File: config.mk
export PLATFORM = asap7
export DESIGN_NAME = branch_redirect_ctrl
export DESIGN_NICKNAME = d
export VERILOG_FILES = /design/src/rtl/branch_redirect_ctrl.sv
export SDC_FILE = /design/constraint.sdc
export NUM_CORES = 1
export LEC_CHECK = 0
export BUFFER_PORTS_ARGS = -buffer_cell BUFx3_ASAP7_75t_R
export CORE_MARGIN = 1.2
export CORE_UTILIZATION = 40
export CORNER = TC
export CTS_BUF_LIST = BUFx4_ASAP7_75t_R
export CTS_CLUSTER_SIZE = 20
export DETAILED_ROUTE_END_ITERATION = 10
export PLACE_DENSITY = 0.77
export SETUP_SLACK_MARGIN = 2.0
export SYNTH_ARGS = -nofsm -noshare
export SYNTH_HDL_FRONTEND = slang
export SYNTH_SLANG_ARGS = --single-unit
File: constraint.sdc
# times in ps, capacitances in fF
create_clock -name clk -period 920 [get_ports clk]
set_clock_uncertainty 20 [all_clocks]
set_input_delay 184 -clock clk [delete_from_list [all_inputs] [get_ports clk]]
set_output_delay 184 -clock clk [all_outputs]
set_load 1 [all_outputs]
File: src/rtl/branch_redirect_ctrl.sv
// branch_redirect_ctrl
//   Fetch-side PC sequencer. Owns the fetch PC, steps it by 4 on each accepted
//   fetch, redirects to resolved taken-branch targets with a multi-cycle IF/ID
//   flush, and traps on misaligned targets.
//
// Optional feature macro: BRANCH_STATS_EN
//   defined   : br_count / br_taken_count are saturating 32-bit counters
//   undefined : both ports are tied to zero and no counter flops exist
//
// Ports
//   clk            in   system clock, rising edge
//   rstn           in   asynchronous active-low reset
//   stall          in   hazard stall, PC held while high
//   br_valid       in   execute stage presents a resolved branch
//   br_taken       in   branch outcome, qualified by br_valid
//   br_target      in   redirect target (npc from the address calculator)
//   fetch_ready    in   instruction memory accepts pc_out this cycle
//   pc_out         out  current fetch address
//   pc_valid       out  pc_out is a fetch request
//   flush          out  clear IF/ID pipeline registers
//   halted         out  misaligned-target trap taken
//   br_count       out  resolved-branch counter
//   br_taken_count out  taken-branch counter
//
// State table
//   state | meaning
//   BOOT  | first cycle after reset release, no fetch issued
//   FETCH | sequential fetch, pc_valid high
//   FLUSH | redirect in progress, flush high for FlushDepth cycles
//   HALT  | misaligned target trapped, left only by reset

module branch_redirect_ctrl #(
  parameter int                     WordSize    = 32,
  parameter logic [WordSize-1:0]    ResetVector = '0,
  parameter int                     FlushDepth  = 2    // legal range 1..15
) (
  input  logic                clk,
  input  logic                rstn,
  input  logic                stall,
  input  logic                br_valid,
  input  logic                br_taken,
  input  logic [WordSize-1:0] br_target,
  input  logic                fetch_ready,
  output logic [WordSize-1:0] pc_out,
  output logic                pc_valid,
  output logic                flush,
  output logic                halted,
  output logic [31:0]         br_count,
  output logic [31:0]         br_taken_count
);

  typedef enum logic [1:0] {
    BOOT  = 2'd0,
    FETCH = 2'd1,
    FLUSH = 2'd2,
    HALT  = 2'd3
  } state_t;

  localparam logic [3:0] FlushLoad = 4'(FlushDepth);

  state_t              state_q, state_d;
  logic [WordSize-1:0] pc_q, pc_d;
  logic [3:0]          flush_cnt_q, flush_cnt_d;

  always_ff @(posedge clk or negedge rstn) begin
    if (!rstn) begin
      state_q     <= BOOT;
      pc_q        <= ResetVector;
      flush_cnt_q <= '0;
    end else begin
      state_q     <= state_d;
      pc_q        <= pc_d;
      flush_cnt_q <= flush_cnt_d;
    end
  end

  always_comb begin
    state_d     = state_q;
    pc_d        = pc_q;
    flush_cnt_d = flush_cnt_q;
    case (state_q)
      BOOT: state_d = FETCH;
      FETCH: begin
        // A taken redirect wins over stall; a misaligned one traps and leaves
        // the PC at the last sequential address.
        if (br_valid && br_taken) begin
          if (br_target[1:0] != 2'b00) begin
            state_d = HALT;
          end else begin
            pc_d        = br_target;
            flush_cnt_d = FlushLoad;
            state_d     = FLUSH;
          end
        end else if (!stall && fetch_ready) begin
          pc_d = pc_q + WordSize'(4);
        end
      end
      FLUSH: begin
        // Loaded with FlushDepth, leaves on the cycle it reads 1, giving
        // exactly FlushDepth flush cycles.
        if (flush_cnt_q <= 4'd1) begin
          flush_cnt_d = '0;
          state_d     = FETCH;
        end else begin
          flush_cnt_d = flush_cnt_q - 4'd1;
        end
      end
      HALT: state_d = HALT;
      default: state_d = BOOT;
    endcase
  end

  // Outputs come from registered state and PC only.
  assign pc_out   = pc_q;
  assign pc_valid = (state_q == FETCH);
  assign flush    = (state_q == FLUSH) || (state_q == HALT);
  assign halted   = (state_q == HALT);

`ifdef BRANCH_STATS_EN
  logic [31:0] br_cnt_q;
  logic [31:0] tk_cnt_q;
  logic        stat_en;

  assign stat_en = br_valid && ((state_q == FETCH) || (state_q == FLUSH));

  always_ff @(posedge clk or negedge rstn) begin
    if (!rstn) begin
      br_cnt_q <= '0;
      tk_cnt_q <= '0;
    end else begin
      if (stat_en && (br_cnt_q != 32'hFFFF_FFFF)) br_cnt_q <= br_cnt_q + 32'd1;
      if (stat_en && br_taken && (tk_cnt_q != 32'hFFFF_FFFF)) tk_cnt_q <= tk_cnt_q + 32'd1;
    end
  end

  assign br_count       = br_cnt_q;
  assign br_taken_count = tk_cnt_q;
`else
  assign br_count       = '0;
  assign br_taken_count = '0;
`endif

endmodule

* Word-level counts from Yosys, hierarchy flattened
Index checks and enable logic that the tools add are counted.
** Operators by class
- Order comparisons :: 1
- Reductions and logical operators :: 11
- Add/subtract/negate cells :: 2
- Mux-type cells :: 11
- Equality and inequality tests :: 7
** Operator list (number)
- $mux 32 :: 3
- $add 32x3->32 const B :: 1
- $mux 4 :: 3
- $pmux 2 s4 :: 1
- $pmux 4 s2 :: 1
- $ne 2x2->1 const B :: 3
- $reduce_and 3->1 :: 2
- $reduce_bool 2->1 :: 3
- $eq 2x2->1 const B :: 2
- $le 4x1->1 const B :: 1
- $mux 2 :: 2
- $sub 4x1->4 const B :: 1
- $eq 2x1->1 const B :: 1
- $logic_and 1x1->1 :: 2
- $logic_not 2->1 :: 1
- $ne 2x1->1 const B :: 1
- $reduce_and 2->1 :: 1
- $logic_not 1->1 :: 1
- $logic_or 1x1->1 :: 1
- $mux 1 :: 1
** Word-level totals
- Register bits after elaboration :: 38
- Input bits :: 38
- Logic and storage cells :: 35
- Output and inout bits :: 99

* Logic depth before layout (Yosys ltp)
Gate-level depths: netlist of the first run.
- Depth after elaboration :: 4
- Mapped depth :: 8
- Gate-level depth less buffers :: 5

* Worst setup path before layout of the first run
Ideal clock, no wire load.
- Path type :: input to register
- Start :: input br_valid
- End :: register pc_q[26] (netlist: pc_out[26])
- Buffers on the path :: 3
- Arrival time :: 379.4 ps
- Cell stages on the path :: 7
- Path slack :: 499.6 ps
- Setup time :: 20.9 ps
- Data required time :: 879.1 ps
- Cells stage by stage :: AND2x2 > AND4x1 > BUFx2 > OR2x2 > BUFx2 > BUFx2 > AO22x1
** On the way
- Longest elaborated chain between the ends :: 3
- Elaborated cells on any way between the ends :: 5
- Those cells by class :: 1 x eq/ne; 1 x mux; 3 x reduce/logical
** Ends and longest elaborated chain
- from (decl) :: RTL line 40 : input logic br_valid,
- $logic_and 1x1->1 (*) :: RTL line 86 : if (br_valid && br_taken) begin
- $ne 2x2->1 (no source line) or $reduce_bool 2->1 (tied branches)
- $reduce_and 3->1 (no source line)
- to (signal assigned) :: RTL line 68 : pc_q <= ResetVector;
- to (signal assigned) :: RTL line 72 : pc_q <= pc_d;
- to (decl) :: RTL line 62 : logic [WordSize-1:0] pc_q, pc_d;
Mark *: on every way between the ends. The rest lies on a longest branch, timed or not.
A chain may end at the register's enable or synchronous reset.

* Worst setup path in the final report of the first run
- Start :: input br_valid
- End :: register pc_q[2] (netlist: pc_out[2])
Same word-level chain as after synthesis.

==> metrics, run 1 <==
Synth Cell Area ~43 µm²; Finished Cell Area about 50 µm²; Routed Antenna Nets 0; setup TNS 0 ps; Tightest Pin Transition 237 ps; first-pass GRT wire length ~1.6 mm; initial drt markers 67; Rel. slew slack 26.1%; Mean Syn Cell Area around 0.12 µm²; Port Buffer Count 72; Most common cell on crit path BUFx3; Placed Cells 525; Crit Path Category primary input to flip-flop; commonest non-fill, non-tap cell in the layout BUFx3; CP Cell Sequence BUFx3 > NAND2x1 > BUFx3 > AND5x1 > NOR2x1 > OR3x1 > OA211x2; r2r setup slk 510 ps; Critical Path Max Stage Delay 100 ps; Sink Count 38; Die H 12.7 µm; total track usage around 7.6%; Crit. End Element flip-flop; vias 3497; layout cell share with drive strength beyond 1 between 20% and 30%; hold wc startpoint pc_out[0]; clk root buf BUFx4; Min-Delay Path Class flip-flop to flip-flop; vias in the first global route 3244; Critical Path Start Type primary input; die area 162 µm²; Die Wd 12.7 µm; Post-CTS Hold Fix Bufs 0; non-filler cells, final 533; core area 102 µm²; gr ovfl total 0; Leakage 35.3 nW; data required time of the critical path around 950 ps; max-capacitance violation count 0; Worst Path Arrival 548 ps; antenna diode count 0; Post-Syn Instances 362; cell taking the most area after synthesis DFFASRHQNx1; TritonCTS Buffers 5; worst-path fanout max 47; R2R cell count 5; DRT Pass-1 Iters 4; Fmax 1930 MHz; pwr dens 4630 nW/µm²; # IOs about 140; Post-CTS Setup Repair Bufs 0; status completed; Hold Path Sink pc_out[0]; top-area cell type share of the netlist area 33.7%; number of distinct library cells after synthesis 32; hpwl dp 803 µm; Yosys reg bits 38; CTS tree built; Starting Density between 40% and 50%; post-synthesis sequential area ratio 33.7%; RR Endpoint pc_out[2]; worst skew pair latency 57 ps; cts repair resizes 0; pre-CTS WS roughly 350 ps; clock-pin slew on the worst setup and hold paths 25 ps; RSZ-0062 raised after global routing no; fin util 48.8%; largest net degree at the start of global routing 48; part of the cycle the worst path needs 56.3%; fin nets 496; most frequent cells in the layout BUFx3, TIELOx1, INVx1; DRC 0; Area contributors post-synth DFFASRHQNx1, BUFx2, AO21x1, OR3x1, INVx1; CP max stage cell NOR2x1; Final Hold Viols 0; post-route minimum period ~520 ps; dpl cell area roughly 49 µm²; fin worst setup slack 402 ps; WHS Path Cells 1; H-tree depth 2; VDD IR-drop max 1.25 mV; drt wl/cell 1.95 µm; GP Congestion about 0.55; Max clock buf depth 2; Final Max Tran Viols 0; Via density 6.56; FF-to-FF Start state_q[0]; synthesis-to-layout area growth 17.2%; Site Rows 37; warnings from Yosys 1; Final Setup Violations 0; Routed WL 1.04 mm
## Yosys cell counts
| cell | n |
|---|---|
| BUFx2 | 80 |
| INVx1 | 43 |
| DFFASRHQNx1 | 38 |
| AO21x1 | 33 |
| OR3x1 | 24 |
| OA21x2 | 17 |
| OR4x1 | 15 |
| NOR2x1 | 12 |
| OR2x2 | 11 |
| AO32x1 | 9 |
| NAND2x1 | 8 |
| OAI21x1 | 8 |
| AND3x1 | 7 |
| AO22x1 | 7 |
| AOI21x1 | 7 |
| AND2x2 | 6 |
| OAI22x1 | 6 |
| AOI22x1 | 5 |
| OR5x1 | 4 |
| NOR3x1 | 3 |
| OA211x2 | 3 |
| AND4x1 | 2 |
| AND5x1 | 2 |
| AO22x2 | 2 |
| BUFx3 | 2 |
| BUFx6f | 2 |
| AO221x1 | 1 |
| AO221x2 | 1 |
| NAND3x1 | 1 |
| OR4x2 | 1 |
| TIEHIx1 | 1 |
| TIELOx1 | 1 |
## sequential cells by signal (all words and copies together), names as in the netlist
name         count
state_q          2
pc_out          32
flush_cnt_q      4
## how the worst max path moves through the flow
stage	startpoint	end	slack [ps]	cells past startpoint
floorplan	br_valid	pc_out[26]	500	7
global placement	br_valid	pc_out[19]	360	7
finish	br_valid	pc_out[2]	402	7
CTS	br_valid	pc_out[19]	410	7
detailed placement	br_taken	pc_out[19]	350	6
global route	br_valid	pc_out[2]	393	7
## worst max-delay path, delay by kind of cell
| kind | cells | cell delay [ps] |
|---|---|---|
| buf+inv | 2 | 81 |
| compound gates | 1 | 38 |
| simple gates | 4 | 228 |
## stage by stage
stage | power, W | hold slack [ps]
global placement | 0.000203 | 40.2
CTS | 0.000232 | 40.1
finish | 0.000232 | 40.3
detailed placement | 0.000205 | 40.3
floorplan | 0.000168 | 37.2
global route | 0.000242 | 43.4
## cell families after synthesis
| family | Yosys count | synth area share [%] |
|---|---|---|
| flip-flops | 38 | 33.7 |
| AO/OA/AOI/OAI | 99 | 25.5 |
| buffers and inverters | 127 | 19.2 |
| AND/OR/NAND/NOR | 96 | 21.4 |
| other | 2 | 0.205 |
## metal layers
metal	routed length, µm	GRT usage (%)
M3	473	14.3
M4	121	3.01
M7	0	0
M6	0	0
M5	58	2.38
M2	386	17.7
## report_power, final
| part | internal (W) | leakage, nW | switching, W |
|---|---|---|---|
| clock | 0.0000109 | 0.801 | 0.0000177 |
| combinational | 0.0000554 | 28.0 | 0.0000470 |
| sequential | 0.0000732 | 6.52 | 0.0000275 |
## final cells by class
type | count | area (µm²)
Inverter | 43 | 1.88
Clock inverter | 3 | 0.204
Tie cell | 102 | 4.46
Sequential cell | 38 | 14.4
Tap cell | 74 | 2.16
Multi-Input combinational cell | 195 | 20.0
Fill cell | 600 | 52.5
Timing Repair Buffer | 73 | 6.39
Clock buffer | 5 | 0.510
Note: power is estimated with default switching activity, not from simulation.
==> run 2: changes to the inputs <==
==> constraint.sdc (replaced) <==
# times in ps, capacitances in fF
create_clock -name clk -period 522 [get_ports clk]
set_clock_uncertainty 20 [all_clocks]
set_input_delay 104.4 -clock clk [delete_from_list [all_inputs] [get_ports clk]]
set_output_delay 104.4 -clock clk [all_outputs]
set_load 1 [all_outputs]
==> run 2 against run 1 <==
Design area grew 0.47%. Setup slack lost 270 ps. Largest cell class unchanged. Die area is the same. Sequential cell count is the same.
==> metrics, run 2 (synthesis gave the netlist of run 1 again) <==
status completed; Site Rows 37; Critical Path Start Type flip-flop; clk root buf BUFx4; FF-to-FF Start state_q[0]; antenna diode count 0; RSZ-0062 raised after global routing no; Post-CTS Hold Fix Bufs 0; Leakage 35.7 nW; data required time of the critical path 553 ps; max reg flops 32; fillers just under 600; max-capacitance violation count 0; Starting Density 41.7%; Max clock buf depth 2; H-tree depth 2; pwr dens 8180 nW/µm²; GP Congestion 0.540; CP Cell Sequence INVx1 > AND4x1 > NOR2x1 > BUFx3 > AO21x1 > AO221x2; Die H 12.7 µm; fin nets between 400 and 500; Routed Antenna Nets 0; Final Hold Viols 0; Port Buffer Count 72; Critical Path Max Stage Delay 82 ps; Final Setup Violations 0; clock-pin slew on the worst setup and hold paths 24 ps; commonest non-fill, non-tap cell in the layout BUFx3; total track usage 7.43%; TritonCTS Buffers 5; worst skew pair latency 57 ps; Critical Path Start state_q[0]; die area 162 µm²; Final Max Tran Viols 0; Rel. slew slack 52.8%; initial drt markers 69; setup TNS 0 ps; DRT Pass-1 Iters 4; largest net degree at the start of global routing between 40 and 50; CP max stage cell DFFASRHQNx1; first-pass GRT wire length 1.59 mm; Crit Path Category flip-flop to flip-flop; Worst Path Arrival 421 ps; # IOs roughly 140; Min-Delay Path Class primary input to asynchronous set/reset pin; Via density 6.56; DRC 0; cts repair resizes 0; Tightest Pin Transition between 150 and 200 ps; layout cell share with drive strength beyond 1 between 20% and 30%; Crit. End Element flip-flop; non-filler cells, final 535; vias in the first global route 3290; vias roughly 3500; drt wl/cell about 1.9 µm; part of the cycle the worst path needs 74.6%; hpwl dp 790 µm; core area just over 100 µm²; Post-CTS Setup Repair Bufs 0; Placed Cells ~530; post-route minimum period roughly 400 ps; Die Wd 12.7 µm; Fmax about 2600 MHz; synthesis-to-layout area growth 17.7%; CTS tree built; worst-path fanout max 22; VDD IR-drop max between 2 and 2.5 mV; Routed WL 1.04 mm; Sink Count 38; gr ovfl total 0; most frequent cells in the layout BUFx3, TIELOx1, INVx1
==> run 2: changes by cell type in the layout (fill, tap and decap cells not counted) <==
| cell | delta |
|---|---|
| BUFx4 | +1 |
| INVx3 | +1 |
| INVx2 | -2 |
| BUFx3 | +2 |
==> run 2: layer usage <==
metal  GRT usage (%)  wire (µm)  part of all wire, %  vias up
M7                 0          0                    0        -
M6                 0          0                    0        0
M5              2.48         57                  5.5        0
M4              2.75        126                   12       77
M3              14.5        475                   46      308
M2              16.6        376                   36     1842
M1                 -          -                    -     1283
==> run 2: worst paths after layout <==
check | to | slack (ps) | cells past startpoint
max | pc_out[19] | 133 | 6
min | pc_out[21] | 38 | 1
max reg2reg | pc_out[19] | 133 | 6
min reg2reg | pc_out[0] | 39 | 1
max in group asynchronous | pc_out[11] | 409 | 1
min in group clk | pc_out[0] | 39 | 1
==> run 2: critical path, delay by kind of cell (launching register included) <==
family / cells / cell delay, ps
AO/OA/AOI/OAI: 2 / 71
buffers and inverters: 2 / 87
flip-flops: 1 / 82
AND/OR/NAND/NOR: 2 / 121
==> run 2: report_power, final <==
| part | switching [W] | total (W) | internal (W) |
|---|---|---|---|
| combinational | 0.0000830 | 0.000181 | 0.0000978 |
| sequential | 0.0000480 | 0.000177 | 0.000129 |
| clock | 0.0000307 | 0.0000531 | 0.0000224 |
==> run 2: area by class of cell <==
| type | count | area [µm²] | area share, % |
|---|---|---|---|
| Clock inverter | 2 | 0.160 | 0.319 |
| Timing Repair Buffer | 75 | 6.56 | 13.1 |
| Clock buffer | 6 | 0.612 | 1.22 |
| Multi-Input combinational cell | 195 | 20.0 | 39.8 |
| Inverter | 43 | 1.88 | 3.74 |
| Tie cell | 102 | 4.46 | 8.87 |
| Tap cell | 74 | 2.16 | 4.29 |
| Sequential cell | 38 | 14.4 | 28.7 |
==> run 2: per-stage QoR <==
| stage | setup slack, ps | hold slack [ps] | area [µm²] | total power, W | util, % |
|---|---|---|---|---|---|
| final | 133 | 37.6 | 50.3 | 0.000411 | 49.0 |
| after global routing | 119 | 40.9 | 50.3 | 0.000428 | 49.0 |
| after CTS | 134 | 39.8 | 50.3 | 0.000413 | 49.0 |
| after detailed placement | 106 | 40.0 | 49.5 | 0.000360 | 48.3 |
| after global placement | 116 | 40.0 | 49.5 | 0.000358 | 48.3 |
| after floorplan | 181 | 37.2 | 47.1 | 0.000295 | - |
==> run 3: changes to the inputs <==
==> constraint.sdc (replaced) <==
# times in ps, capacitances in fF
create_clock -name clk -period 385 [get_ports clk]
set_clock_uncertainty 20 [all_clocks]
set_input_delay 77 -clock clk [delete_from_list [all_inputs] [get_ports clk]]
set_output_delay 77 -clock clk [all_outputs]
set_load 1 [all_outputs]
==> run 3 against run 2 <==
Combinational power up 46%. Design area up 1.2%. Die area did not move.
==> metrics, run 3 (synthesis gave the netlist of run 1 again) <==
status completed; DRT Pass-1 Iters 3; core area 102 µm²; clock-pin slew on the worst setup and hold paths 24 ps; vias 3570; VDD IR-drop max 3.24 mV; hpwl dp 822 µm; cts repair resizes 0; NetSw 0.000220 W; Max clock buf depth 2; post-route minimum period 351 ps; Internal 0.000341 W; die area 162 µm²; clk root buf BUFx4; sw frac 39.2%; total track usage 7.53%; Comb pwr share 47.0%; Rel. slew slack 54.5%; fillers 609; R2R cell count 5; pwr dens 11000 nW/µm²; Die Wd 12.7 µm; GP Congestion 0.539; Post-CTS Setup Repair Bufs 0; CTS tree built; fin nets 505; Routed Antenna Nets 0; Crit. End Element flip-flop; Starting Density 41.7%; Reg power frac between 40% and 50%; Port Buffer Count just over 70; most frequent cells in the layout BUFx3, TIELOx1, INVx1; FF-to-FF Start pc_out[2]; Critical Path Start Type flip-flop; r2r setup slk 34 ps; Crit Path Category flip-flop to flip-flop; data required time of the critical path 405 ps; layout cell share with drive strength beyond 1 28.0%; Routed WL slightly above 1 mm; Fmax 2850 MHz; Final Hold Viols 0; Site Rows 37; DRC 0; Final Max Tran Viols 0; Clock power frac 11.9%; Worst Path Arrival 371 ps; gr ovfl total 0; max reg flops 32; Post-CTS Hold Fix Bufs 0; Die H 12.7 µm; hold slack 9.03 ps; max-capacitance violation count 0; # IOs 137; worst skew pair latency around 56 ps; first-pass GRT wire length 1.61 mm; antenna diode count 0; worst-path fanout max 15; Min-Delay Path Class primary input to asynchronous set/reset pin; RSZ-0062 raised after global routing no; drt wl/cell about 1.9 µm; synthesis-to-layout area growth 19.2%; part of the cycle the worst path needs 91.3%; Sink Count 38; Tightest Pin Transition 145 ps; initial drt markers approximately 150; Final Setup Violations 0; vias in the first global route 3329; H-tree depth 2; largest net degree at the start of global routing 47; Leakage 37.0 nW; commonest non-fill, non-tap cell in the layout BUFx3; setup TNS 0 ps; TritonCTS Buffers 5; RR Endpoint pc_out[27]; Via density 6.59
[run 3: changes by cell type in the layout (fill, tap and decap cells not counted), sizes merged]
cell,delta
INV,+1
BUF,+6
[run 3: power groups by stage]
| stage | clock, W | combinational, W | sequential (W) |
|---|---|---|---|
| 2_1_floorplan | 0 | 0.000171 | 0.000230 |
| 5_1_grt | 0.0000708 | 0.000280 | 0.000236 |
| 4_1_cts | 0.0000673 | 0.000266 | 0.000231 |
| 6_report | 0.0000666 | 0.000264 | 0.000231 |
| 3_3_place_gp | 0 | 0.000261 | 0.000233 |
| 3_5_place_dp | 0 | 0.000265 | 0.000234 |
[run 3: worst max-delay path, cell delays in order (launching register included)]
cell and delay [ps]:
DFFASRHQNx1 75, OR4x1 60, OR4x2 74, OR5x1 57
NAND3x1 19, OA21x2 26
[run 3: per-layer routing]
metal  global-route usage, %  routed length (µm)  vias up  part of all wire, %
M1                         -                   -     1297                    -
M2                      17.0                 366     1875                   35
M3                      14.6                 472      325                   46
M4                      2.87                 137       73                   13
M5                      2.35                  58        0                  5.6
M6                         0                   0        0                    0
M7                         0                   0        -                    0
[run 3: area by class of cell]
type / instances / area (µm²) / share of cell area, %
Multi-Input combinational cell: 195 / 20.0 / 39.4
Sequential cell: 38 / 14.4 / 28.3
Clock buffer: 5 / 0.510 / 1.00
Inverter: 43 / 1.88 / 3.70
Timing Repair Buffer: 82 / 7.23 / 14.2
Tap cell: 74 / 2.16 / 4.24
Tie cell: 102 / 4.46 / 8.77
Clock inverter: 3 / 0.204 / 0.401
[run 3: how the worst max path moves through the flow]
stage | startpoint | to | slack (ps) | depth (start not counted)
5_1_grt | pc_out[2] | pc_out[27] | 27 | 5
3_3_place_gp | br_valid | flush_cnt_q[2] | 45 | 7
2_1_floorplan | state_q[0] | pc_out[26] | 63 | 7
4_1_cts | pc_out[2] | pc_out[27] | 37 | 5
6_report | pc_out[2] | pc_out[27] | 34 | 5
3_5_place_dp | br_valid | flush_cnt_q[2] | 40 | 7
[run 3: stage by stage]
step,total power [W],setup slack (ps),area [µm²],util [%],std cells
2_1_floorplan,0.000400,62.7,47.1,-,462
3_3_place_gp,0.000494,44.7,50.2,48.9,534
3_5_place_dp,0.000499,40.5,50.2,48.9,534
4_1_cts,0.000564,36.8,50.9,49.6,542
5_1_grt,0.000587,26.6,50.9,49.6,542
6_report,0.000562,33.5,50.9,49.6,542
